$ cat src/rtl/pe_pkg.sv
// Shared constants and types for the 32-input priority-encoder path:
// request vector/index types and the grant-offer state encoding.
package pe_pkg;

    localparam int SIZE  = 5;
    localparam int WIDTH = 2 ** SIZE;

    typedef logic [WIDTH-1:0] req_vec_t;
    typedef logic [SIZE-1:0]  req_idx_t;

    typedef enum logic {
        IDLE  = 1'b0,
        OFFER = 1'b1
    } grant_state_t;

endpackage

$ cat src/rtl/irq_pending_tracker.sv
// Pending/mask register ahead of the priority encoder; captures the encoder
// result and offers it as a grant, clearing the granted bit on acceptance.
module irq_pending_tracker
    import pe_pkg::*;
#(
    parameter int SIZE  = pe_pkg::SIZE,
    parameter int CNT_W = 16,
    localparam int WIDTH = 2 ** SIZE
) (
    input  logic              clk_i,
    input  logic              rst_ni,
    input  logic [WIDTH-1:0]  req_i,
    input  logic              mask_we_i,
    input  logic [WIDTH-1:0]  mask_i,
    output logic [WIDTH-1:0]  enc_vec_o,
    input  logic [SIZE-1:0]   enc_idx_i,
    input  logic              enc_valid_i,
    output logic              grant_valid_o,
    output logic [SIZE-1:0]   grant_idx_o,
    input  logic              grant_ready_i,
    output logic              ovf_o,
    input  logic              ovf_clr_i,
    output logic [CNT_W-1:0]  grant_cnt_o
);

    // Handshake: a grant transfers on a rising edge where grant_valid_o and
    // grant_ready_i are both high; grant_idx_o is stable while valid is high
    // and grant_ready_i has no effect while valid is low.

    grant_state_t     state_q, state_d;
    logic [WIDTH-1:0] pending_q, pending_d;
    logic [WIDTH-1:0] mask_q;
    logic [SIZE-1:0]  grant_idx_q;
    logic             capture;
    logic             handshake;
    logic [WIDTH-1:0] clr;
    logic             ovf_q;
    logic             ovf_set;
    logic [CNT_W-1:0] cnt_q;

    assign enc_vec_o     = pending_q & mask_q;
    assign grant_valid_o = (state_q == OFFER);
    assign grant_idx_o   = grant_idx_q;
    assign ovf_o         = ovf_q;
    assign grant_cnt_o   = cnt_q;

    always_comb begin
        state_d   = state_q;
        capture   = 1'b0;
        handshake = 1'b0;
        unique case (state_q)
            IDLE: begin
                if (enc_valid_i) begin
                    capture = 1'b1;
                    state_d = OFFER;
                end
            end
            OFFER: begin
                if (grant_ready_i) begin
                    handshake = 1'b1;
                    state_d   = IDLE;
                end
            end
            default: state_d = IDLE;
        endcase
    end

    // A request landing on the bit being cleared keeps it pending and is
    // not an overrun, since the earlier event has just been consumed.
    assign clr       = handshake ? (WIDTH'(1) << grant_idx_q) : '0;
    assign pending_d = (pending_q & ~clr) | req_i;
    assign ovf_set   = |(req_i & pending_q & ~clr);

    always_ff @(posedge clk_i) begin
        if (!rst_ni) begin
            state_q     <= IDLE;
            pending_q   <= '0;
            mask_q      <= '1;
            grant_idx_q <= '0;
            ovf_q       <= 1'b0;
            cnt_q       <= '0;
        end else begin
            state_q   <= state_d;
            pending_q <= pending_d;
            if (mask_we_i) begin
                mask_q <= mask_i;
            end
            if (capture) begin
                grant_idx_q <= enc_idx_i;
            end
            if (ovf_set) begin
                ovf_q <= 1'b1;
            end else if (ovf_clr_i) begin
                ovf_q <= 1'b0;
            end
            if (handshake) begin
                cnt_q <= cnt_q + CNT_W'(1);
            end
        end
    end

endmodule

$ cat config.mk
export PLATFORM = asap7
export DESIGN_NAME = irq_pending_tracker
export DESIGN_NICKNAME = d
export VERILOG_FILES = /design/src/rtl/pe_pkg.sv /design/src/rtl/irq_pending_tracker.sv
export SDC_FILE = /design/constraint.sdc
export NUM_CORES = 1
export LEC_CHECK = 0
export BUFFER_PORTS_ARGS = -buffer_cell BUFx2_ASAP7_75t_R
export CORE_ASPECT_RATIO = 0.5
export CORE_MARGIN = 2
export CORE_UTILIZATION = 48
export CORNER = TC
export CTS_CLUSTER_SIZE = 40
export DETAILED_ROUTE_END_ITERATION = 16
export PLACE_DENSITY_LB_ADDON = 0.3
export SLEW_MARGIN = 20
export SYNTH_ARGS = -nofsm -noshare
export SYNTH_HDL_FRONTEND = slang
export SYNTH_SLANG_ARGS = --single-unit
export TNS_END_PERCENT = 50
$ cat constraint.sdc
# times in ps, capacitances in fF
create_clock -name clk_i -period 297 [get_ports clk_i]
set_input_delay 29.7 -clock clk_i [delete_from_list [all_inputs] [get_ports clk_i]]
set_output_delay 29.7 -clock clk_i [all_outputs]
set_load 5 [all_outputs]
==> run_results.csv, run 1 <==
group,metric,value,unit
sta,worst_pin_slew,108,ps
detailed_routing,route.vias.total,5160,
synthesis,synthAdderAreaFrac,0,%
final_layout,stdcell_count,792,
sta,hold_violations,0,
worst_setup_path,cp.arrival,364,ps
detailed_routing,routed-wl-m4,174,um
synthesis,synthTopCellsByCount,"87 x DFFHQNx1, 82 x NAND2x1, 62 x OA21x2, 56 x INVx1, 37 x OAI21x1",
cts,cts_root_buf,"BUFx4",
detailed_routing,route.m3.wl,661,um
detailed_routing,ant_nets,0,
grt,grt-ovfl-total,0,
cts,clockBufferDepth,2,
floorplanning,die_area,237,um2
final_layout,drive_gt1_share,53.8,%
run,max-cap-violations,0,
synthesis,synth-async-reset-ratio,0,%
detailed_routing,drcViolationCount,0,
cts,cts.clk_slew.worst_paths,25,ps
synthesis,synth-simple-area-share,25.9,%
synthesis,synth_comb_area_leader,"simple AND/OR/NAND/NOR gates",
placement,hpwl,1180,um
final_layout,diodes,0,
floorplanning,die_w,19.9,um
worst_setup_path,startpoint_type,"register",
final_layout,final_util,69.2,%
synthesis,synth_top_area_share,42.0,%
sta,rsz0062_at_grt,"yes",
floorplanning,ios,130,
synthesis,yosysMostFrequentCell,"DFFHQNx1",
grt,first_global_vias,4911,
synthesis,synthCells,476,
pwr,power-per-cell-area,9150,mW/mm2
worst_setup_path,worstPathMaxFanout,5,
final_layout,syn_to_final_growth,36.5,%
detailed_routing,via_per_inst,6.52,
detailed_routing,first_pass_iters,4,
sta,slew_violations,0,
synthesis,yosysTopAreaCell,"DFFHQNx1",
synthesis,yosys-top-cells-area,"DFFHQNx1 42%, NAND2x1 12%, OA21x2 10%",
final_layout,fillers,629,
cts,cts_tree,"done",
synthesis,yosys_warnings,1,
final_layout,fin_area,82.5,um2
placement,gp_congestion,0.565,
floorplanning,die_h,11.9,um
pwr,p_leak,74.4,nW
synthesis,synth_compound_area_share,23.4,%
grt,grt_max_degree,35,
synthesis,yosysUniqueCellTypes,25,
sta,max_slew_margin,66.3,%
detailed_routing,routed_wl,1550,um
min_path,hp-class,"in -> reg",
cts,cts_made_buffers,9,
placement,portBuffers,129,
cts,cts_sinks,87,
sta,tns,-10.2,ps
worst_setup_path,critPathKind,"reg -> reg",
status,status,"complete, but fails checks",
grt,grt_use_total,7.92,%
floorplanning,floorplan.initialDensity,50.7,%
detailed_routing,routedWlPerCell,1.95,um
detailed_routing,drt_iter0_drc,136,
synthesis,synth-xor-area-share,1.09,%
synthesis,ys_ff_latch,87,
cts,htreeDepth,3,
sta,finalWorstSetupSlack,-5.82,ps
synthesis,syn-cell-area,60.4,um2
sta,fin_crit,303,ps
sta,post-route-period-util,102,%
grt,grt.m4_usage,3.44,%
cts,clkLatencyLatePin,64,ps
sta,finClkSkew,3.74,ps
grt,grt_pass1_wl,2390,um
placement,dp_cells,672,
synthesis,ys_seq_area_share,42.0,%
synthesis,syn_area_per_cell,0.127,um2
worst_setup_path,end_kind,"register",
status,violations,"negative setup slack",
sta,setup_viol,2,
synthesis,syn_nets,551,
placement,dpl_cell_area,73.2,um2
floorplanning,core,119,um2
grt,use_m2,17.0,%
synthesis,synthFlopType,"DFFHQNx1",
floorplanning,row_count,28,
final_layout,fin_nets,808,
worst_setup_path,cp.required,358,ps
pwr,vdd_ir_drop_max,3290,uV
grt,m3_usage,14.8,%
grt,busiest_layer,"M2",
sta,fmax,3300,MHz
detailed_routing,drt-m2-wl,588,um
-- flip-flops by register name, summed over array words and instances (netlist names) --
signal / cells
pending_q: 32
grant_cnt_o: 16
grant_idx_o: 5
ovf_o: 1
mask_q: 32
grant_valid_o: 1
-- critical path, cell delays in order (launching register included) --
cell	delay, ps
DFFHQNx2	77
BUFx3	28
OR5x1	62
OA21x2	32
AO22x1	29
OR5x1	45
OA31x2	25
-- layer usage --
layer / up-vias / part of all wire [%]
M1: 2085 / -
M2: 2679 / 38
M3: 304 / 43
M4: 92 / 11
M5: 0 / 7.9
M6: 0 / 0
M7: - / 0
-- placed cells by master, fill, tap and decap left out, types with 12 or more instances in the layout --
cell type and n:
OA21x2 62, OAI21x1 37, NOR2x1 33, INVx1 53
BUFx3 40, AND3x1 12, OA211x2 20, NAND2x1 82
DFFHQNx1 85, BUFx2 228, OR4x1 13
-- where the power goes --
part | switching [mW] | internal (mW) | total [mW] | leakage, nW
sequential | 0.0170 | 0.361 | 0.378 | 19.6
clock | 0.114 | 0.0790 | 0.194 | 1.75
combinational | 0.0911 | 0.0921 | 0.183 | 53.1
-- area by class of cell --
class                   instances  area [um2]  area share [%]
flip-flops and latches         87        25.4            30.8
repair buffers                274        21.0            25.4
well taps                      56        1.63            1.98
clock buffers                  11        1.24            1.50
inverters                      57        2.60            3.15
multi-input cells             304        30.4            36.9
clock inverters                 3       0.219           0.265
-- kinds of logic after synthesis --
group	count (synthesis)
buf+inv	85
flops	87
compound gates	128
simple gates	172
xor+xnor	4
-- worst paths after layout --
check	startpoint	end	slack [ps]	cells after the start
max	grant_idx_o[4]	ovf_o	-6	6
min	rst_ni	mask_q[8]	2	2
max reg2reg	grant_idx_o[4]	ovf_o	-6	6
min reg2reg	mask_q[21]	mask_q[21]	64	3
-- through the flow --
stage,worst slack (ps),power [mW],hold WS (ps)
global placement,-4.32,0.548,53.0
CTS,-5.08,0.755,0.00146
floorplan,-32.7,0.500,35.2
finish,-5.82,0.755,2.42
global route,-13.8,0.776,0.0779
detailed placement,-7.51,0.549,53.6
-- repair_timing --
item,in CTS,in global routing
gates resized for setup,2,0
setup buffers,3,3
hold buffers,99,1
pin swaps,5,3
endpoints found under the setup margin,3,5
hold endpoints to repair,68,1
No activity file was read; power rests on OpenSTA's default activity.
==> run 2: changes to the inputs <==
- ABC_AREA: not set -> 1
- CORE_UTILIZATION: 48 -> 49
- SETUP_SLACK_MARGIN: not set -> 30.0
==> run 2 against run 1 <==
Net effect:
- the run now ends clean
- core utilization down 3.2 points
- clock power up 43%
- synthesized area up 10%
- worst setup slack better by 37 ps
- critical path depth up 2
- synthesized cell count up 15%
- sequential power about the same
- total power up 12%
- die area up 5.7%
- global-route usage down 0.26 points
- wire length up 5.0%
- hold slack better by 0.55 ps
- critical path type unchanged
- largest cell class unchanged
==> run_results.csv, run 2 <==
group,metric,value,unit
sta,finClkSkew,4.55,ps
worst_setup_path,worstSetupEndpoint,"ovf_o",
final_layout,final_cell_mix,"206 x BUFx2, 91 x INVx1, 85 x DFFHQNx1, 77 x AO21x1, 49 x NOR2x1",
synthesis,ys_ff_latch,87,
sta,fin_hold_ws,2.96,ps
sta,max_slew_margin,65.2,%
detailed_routing,first_pass_iters,3,
grt,first_global_vias,4986,
cts,cts_made_buffers,9,
floorplanning,core,129,um2
worst_setup_path,crit_path_start,"grant_idx_o[3]",
synthesis,yosysMostFrequentCell,"INVx1",
pwr,finalPower,0.844,mW
placement,dpl_cell_area,75.9,um2
detailed_routing,route.vias.total,5419,
worst_setup_path,critPathMaxStageDelay,69,ps
pwr,switchingPower,0.246,mW
placement,pre_cts_ws,18.5,ps
final_layout,register_area,25.4,um2
placement,gp_congestion,0.556,
synthesis,syn_nets,622,
pwr,p_leak,72.4,nW
final_layout,fin_nets,834,
synthesis,syn_area_per_cell,0.122,um2
pwr,sequentialPowerShare,45.2,%
sta,rsz0062_at_grt,"yes",
synthesis,synthCells,547,
final_layout,diodes,0,
worst_setup_path,r2r-end,"ovf_o",
grt,grt_max_degree,45,
worst_setup_path,startpoint_type,"register",
worst_setup_path,cp.required,356,ps
worst_setup_path,cp.arrival,325,ps
grt,grt_pass1_wl,2490,um
sta,post-route-period-util,89.5,%
sta,worst_pin_slew,111,ps
detailed_routing,via_per_inst,6.59,
run,max-cap-violations,0,
synthesis,yosysUniqueCellTypes,36,
worst_setup_path,end_kind,"register",
min_path,hp-class,"in -> reg",
final_layout,fillers,714,
final_layout,drive_gt1_share,44.5,%
final_layout,multiInputGateArea,33.5,um2
synthesis,syn-cell-area,66.6,um2
synthesis,yosys-top-cells-area,"DFFHQNx1 38%, AO21x1 10%, NOR2x1 6.4%",
sta,fmax,3760,MHz
synthesis,synthFlopType,"DFFHQNx1",
floorplanning,floorplan.initialDensity,51.8,%
detailed_routing,drcViolationCount,0,
worst_setup_path,critPathKind,"reg -> reg",
cts,cts.clk_slew.worst_paths,29,ps
floorplanning,row_count,29,
detailed_routing,routedWlPerCell,1.98,um
grt,grt-ovfl-total,0,
synthesis,synth-async-reset-ratio,0,%
synthesis,ys_seq_area_share,38.1,%
placement,portBuffers,129,
worst_setup_path,worstPathMaxFanout,8,
synthesis,yosysTopAreaCell,"DFFHQNx1",
worst_setup_path,r2r_slack,31,ps
synthesis,synth_top_area_share,38.1,%
detailed_routing,drt_iter0_drc,93,
pwr,p_sw_share,29.1,%
sta,hold_violations,0,
placement,hpwl,1220,um
grt,grt_use_total,7.66,%
cts,htreeDepth,3,
detailed_routing,routed_wl,1620,um
cts,cts_root_buf,"BUFx4",
cts,cts_tree,"done",
cts,cts_sinks,87,
pwr,power-per-cell-area,9950,mW/mm2
status,status,"completed",
pwr,vdd_ir_drop_max,4960,uV
worst_setup_path,cp_slowest_cell,"DFFHQNx1",
floorplanning,die_h,12.2,um
floorplanning,ios,130,
sta,fin_crit,266,ps
floorplanning,die_w,20.5,um
sta,finalWorstSetupSlack,31.3,ps
sta,setup_viol,0,
detailed_routing,ant_nets,0,
final_layout,final_common_cell,"BUFx2",
worst_setup_path,worstPathCellList,"BUFx3 -> OR4x1 -> OAI21x1 -> OAI21x1 -> AOI21x1 -> NAND2x1 -> NOR2x1 -> AOI21x1",
worst_setup_path,rr_worst_depth,8,
cts,clockBufferDepth,2,
sta,tns,0,ps
cts,clkLatencyLatePin,65,ps
worst_setup_path,worstReg2RegStart,"grant_idx_o[3]",
synthesis,synthTopCellsByCount,"92 x INVx1, 87 x DFFHQNx1, 77 x AO21x1, 49 x NOR2x1, 41 x OA21x2",
pwr,comb_power_share,21.9,%
final_layout,fin_area,84.8,um2
pwr,p_clk_share,33.0,%
floorplanning,die_area,251,um2
pwr,p_int,0.598,mW
synthesis,yosys_warnings,1,
final_layout,syn_to_final_growth,27.4,%
sta,slew_violations,0,
## run 2: changes by cell type after synthesis, sizes merged, moves of 9 or more
cell / delta
AND2: +11
AO21: +76
AOI21: +21
INV: +47
NAND2: -50
NOR2: +22
OA21: -21
OA211: -14
OAI21: -9
OR5: -9
## run 2: kinds of logic after synthesis
logic type,count (synthesis),synth area share [%]
compound gates,178,27.3
simple gates,154,23.1
buf+inv,128,11.5
flops,87,38.1
## run 2: what timing repair did
item	CTS	global route
cloned	0	1
setup buffers	3	5
hold buffers	72	5
gates resized for setup	1	2
endpoints found under the hold margin	72	5
setup endpoints to repair	8	8
pin swaps	1	1
## run 2: how the worst min path moves through the flow
stage / endpoint / cells past startpoint / slack [ps] / startpoint
floorplan: pending_q[2] / 2 / 38 / req_i[2]
global placement: grant_cnt_o[9] / 1 / 54 / grant_cnt_o[9]
detailed placement: grant_cnt_o[9] / 1 / 54 / grant_cnt_o[9]
CTS: pending_q[27] / 3 / 0.1 / req_i[27]
global route: pending_q[17] / 3 / 0.02 / req_i[17]
finish: pending_q[6] / 3 / 3 / req_i[6]
## run 2: layout make-up
class                      count  share of cell area, %
inverter                     104                   5.84
sequential                    87                   29.9
multi-input combinational    332                   39.5
clock inverter                 3                  0.361
timing repair inverter         1                 0.0688
tap                           58                   1.99
timing repair buffer         224                   19.8
clock buffer                  13                   2.49
## run 2: power groups by stage
stage / Combinational (mW) / Sequential (mW) / Clock, mW
global placement: 0.163 / 0.395 / 0
floorplan: 0.128 / 0.391 / 0
finish: 0.185 / 0.381 / 0.278
CTS: 0.183 / 0.381 / 0.282
detailed placement: 0.165 / 0.395 / 0
global route: 0.193 / 0.383 / 0.290
## run 2: worst max-delay path: cells and delay by family (launching register included)
kind            cells  cell delay, ps
buf+inv             1              33
simple gates        3              85
compound gates      4              69
flops               1              69
## run 2: stage by stage
step	std cells	util [%]
after floorplan	547	-
after global placement	720	59.1
after detailed placement	720	59.1
after CTS	811	65.3
after global routing	822	66.0
final	822	66.0
## run 2: per-layer routing
| metal | global-route usage [%] | vias to the layer above | part of all wire, % | wire length (um) |
|---|---|---|---|---|
| M3 | 14.0 | 334 | 42 | 687 |
| M4 | 3.64 | 90 | 12 | 199 |
| M5 | 2.80 | 0 | 6.3 | 102 |
| M1 | - | 2185 | - | - |
| M2 | 17.1 | 2810 | 39 | 635 |
| M7 | 0 | - | 0 | 0 |
| M6 | 0 | 0 | 0 | 0 |
==> run 3: changes to the inputs <==
--- a/config.mk
+++ b/config.mk
@@ -10,5 +10,5 @@
 export CORE_ASPECT_RATIO = 0.5
 export CORE_MARGIN = 2
-export CORE_UTILIZATION = 49
+export CORE_UTILIZATION = 55
 export CORNER = TC
 export CTS_CLUSTER_SIZE = 40
==> constraint.sdc (replaced) <==
# times in ps, capacitances in fF
create_clock -name clk_i -period 270 [get_ports clk_i]
set_input_delay 67.5 -clock clk_i [delete_from_list [all_inputs] [get_ports clk_i]]
set_output_delay 67.5 -clock clk_i [all_outputs]
set_load 5 [all_outputs]
==> run 3 against run 2 <==
Net effect:
- sequential share of layout area is 0.53 points lower
- critical path depth increased by 2
- clock skew down 0.64 ps
- design area up 1.8%
- sequential power rose by 9.7%
- die area fell by 8.1%
- critical path type unchanged
==> run_results.csv, run 3 (synthesis gave the netlist of run 2 again) <==
group,metric,value,unit
status,status,"completed",
worst_setup_path,worstPathMaxFanout,8,
sta,finClkSkew,3.92,ps
detailed_routing,drt-m2-wl,626,um
detailed_routing,drt_iter0_drc,118,
grt,first_global_vias,5001,
run,max-cap-violations,0,
detailed_routing,routed-wl-m4,213,um
worst_setup_path,worstPathCellList,"INVx5 -> AND3x1 -> BUFx6f -> INVx4 -> OAI21x1 -> NAND2x1 -> NOR3x1 -> NAND2x1 -> NOR2x1 -> AOI21x1",
floorplanning,core,117,um2
sta,rsz0062_at_grt,"yes",
detailed_routing,via_per_inst,6.79,
worst_setup_path,cp_num_buf_inv,3,
cts,cts_sinks,87,
detailed_routing,ant_nets,0,
sta,slew_violations,0,
detailed_routing,routedWlPerCell,2.09,um
floorplanning,ios,130,
worst_setup_path,r2r_slack,8,ps
cts,cts_made_buffers,9,
grt,grt_use_total,8.50,%
detailed_routing,highest_layer,"M5",
pwr,p_sw_share,28.0,%
detailed_routing,drcViolationCount,0,
sta,worst_pin_slew,109,ps
grt,grt_pass1_wl,2510,um
floorplanning,die_w,19.6,um
pwr,power-per-cell-area,11300,mW/mm2
placement,portBuffers,129,
cts,cts_root_buf,"BUFx4",
floorplanning,floorplan.initialDensity,56.8,%
worst_setup_path,end_kind,"register",
pwr,sequentialPowerShare,43.0,%
sta,tns,0,ps
pwr,vdd_ir_drop_max,4110,uV
grt,grt-ovfl-total,0,
cts,cts.clk_slew.worst_paths,29,ps
sta,max_slew_margin,65.9,%
min_path,hp-class,"in -> reg",
final_layout,final_util,73.7,%
sta,post-route-period-util,97.2,%
pwr,switchingPower,0.272,mW
placement,hpwl,1240,um
sta,hold_violations,0,
worst_setup_path,critPathMaxStageDelay,76,ps
worst_setup_path,cp_top_family,"simple AND/OR/NAND/NOR gates",
final_layout,syn_to_final_growth,29.7,%
worst_setup_path,cp.required,321,ps
worst_setup_path,crit_path_frequent_cell,"NAND2x1",
final_layout,final_cell_mix,"94 x BUFx2, 94 x BUFx3, 85 x DFFHQNx1, 82 x INVx1, 77 x AO21x1",
grt,grt_max_degree,40,
cts,cts_tree,"done",
pwr,p_clk_share,35.1,%
worst_setup_path,crit_path_start,"grant_valid_o",
floorplanning,die_h,11.8,um
cts,clkLatencyLatePin,65,ps
placement,pre_cts_ws,-14.1,ps
final_layout,diodes,0,
floorplanning,die_area,230,um2
worst_setup_path,startpoint_type,"register",
pwr,p_int,0.700,mW
placement,gp_congestion,0.563,
pwr,p_leak,81.6,nW
detailed_routing,route.vias.total,5447,
final_layout,fillers,605,
sta,setup_viol,0,
detailed_routing,first_pass_iters,4,
final_layout,drive_gt1_share,44.6,%
floorplanning,row_count,28,
detailed_routing,route.m3.wl,704,um
cts,htreeDepth,3,
sta,fmax,3810,MHz
detailed_routing,routed_wl,1680,um
worst_setup_path,cp.arrival,314,ps
cts,clockBufferDepth,2,
pwr,comb_power_share,21.9,%
worst_setup_path,critPathKind,"reg -> reg",
worst_setup_path,worstReg2RegStart,"grant_valid_o",
final_layout,fin_nets,816,
worst_setup_path,critical_path_depth,10,
worst_setup_path,worstSetupEndpoint,"ovf_o",
worst_setup_path,r2r-end,"ovf_o",
worst_setup_path,rr_worst_depth,10,
sta,finalWorstSetupSlack,7.56,ps
sta,fin_crit,262,ps
worst_setup_path,cp_slowest_cell,"DFFHQNx2",
## run 3: power by group through the flow
| stage | clock network [mW] | registers [mW] | logic (mW) |
|---|---|---|---|
| after floorplan | 0 | 0.430 | 0.141 |
| after global placement | 0 | 0.434 | 0.184 |
| after detailed placement | 0 | 0.434 | 0.185 |
| after CTS | 0.343 | 0.418 | 0.201 |
| after global routing | 0.354 | 0.419 | 0.222 |
| final | 0.341 | 0.418 | 0.213 |
## run 3: per-layer routing
layer / track usage (%) / vias up
M7: 0 / -
M6: 0 / 0
M5: 4.16 / 0
M4: 4.37 / 99
M3: 15.1 / 379
M2: 18.3 / 2821
M1: - / 2148
## run 3: through the flow
| stage | instance area, um2 | hold WS [ps] | cells | power (mW) |
|---|---|---|---|---|
| after floorplan | 66.6 | 51.5 | 547 | 0.571 |
| after global placement | 77.1 | 53.8 | 730 | 0.617 |
| after detailed placement | 77.1 | 53.1 | 730 | 0.620 |
| after CTS | 83.6 | 21.0 | 779 | 0.961 |
| after global routing | 86.3 | 18.2 | 802 | 0.995 |
| final | 86.3 | 22.3 | 802 | 0.972 |
## run 3: worst min path at each step
| stage | slack [ps] | from | cells after the start | endpoint |
|---|---|---|---|---|
| after floorplan | 51 | grant_cnt_o[9] | 1 | grant_cnt_o[9] |
| after global placement | 54 | grant_cnt_o[9] | 1 | grant_cnt_o[9] |
| after detailed placement | 53 | grant_cnt_o[9] | 1 | grant_cnt_o[9] |
| after CTS | 21 | req_i[12] | 3 | pending_q[12] |
| after global routing | 18 | req_i[3] | 2 | pending_q[3] |
| final | 22 | req_i[3] | 2 | pending_q[3] |
## run 3: final cells by class
class	instances	area, um2	share of cell area, %
Inverter	104	5.10	5.91
Tap cell	56	1.63	1.89
Timing Repair inverter	1	0.0875	0.101
Clock inverter	2	0.219	0.253
Multi-Input combinational cell	332	33.7	39.0
Sequential cell	87	25.4	29.4
Timing Repair Buffer	206	17.7	20.5
Clock buffer	14	2.55	2.96
## run 3: worst reg2reg max path, delay by kind of cell (launching register included)
| family | cells | stage delay [ps] |
|---|---|---|
| simple gates | 5 | 85 |
| flops | 1 | 76 |
| buf+inv | 3 | 62 |
| compound gates | 2 | 27 |
## run 3: timing repair
item,CTS,global route
resized for setup,38,33
pin swaps,16,19
setup buffers,33,22
endpoints found under the setup margin,56,68
cloned,0,1
hold buffers,0,0
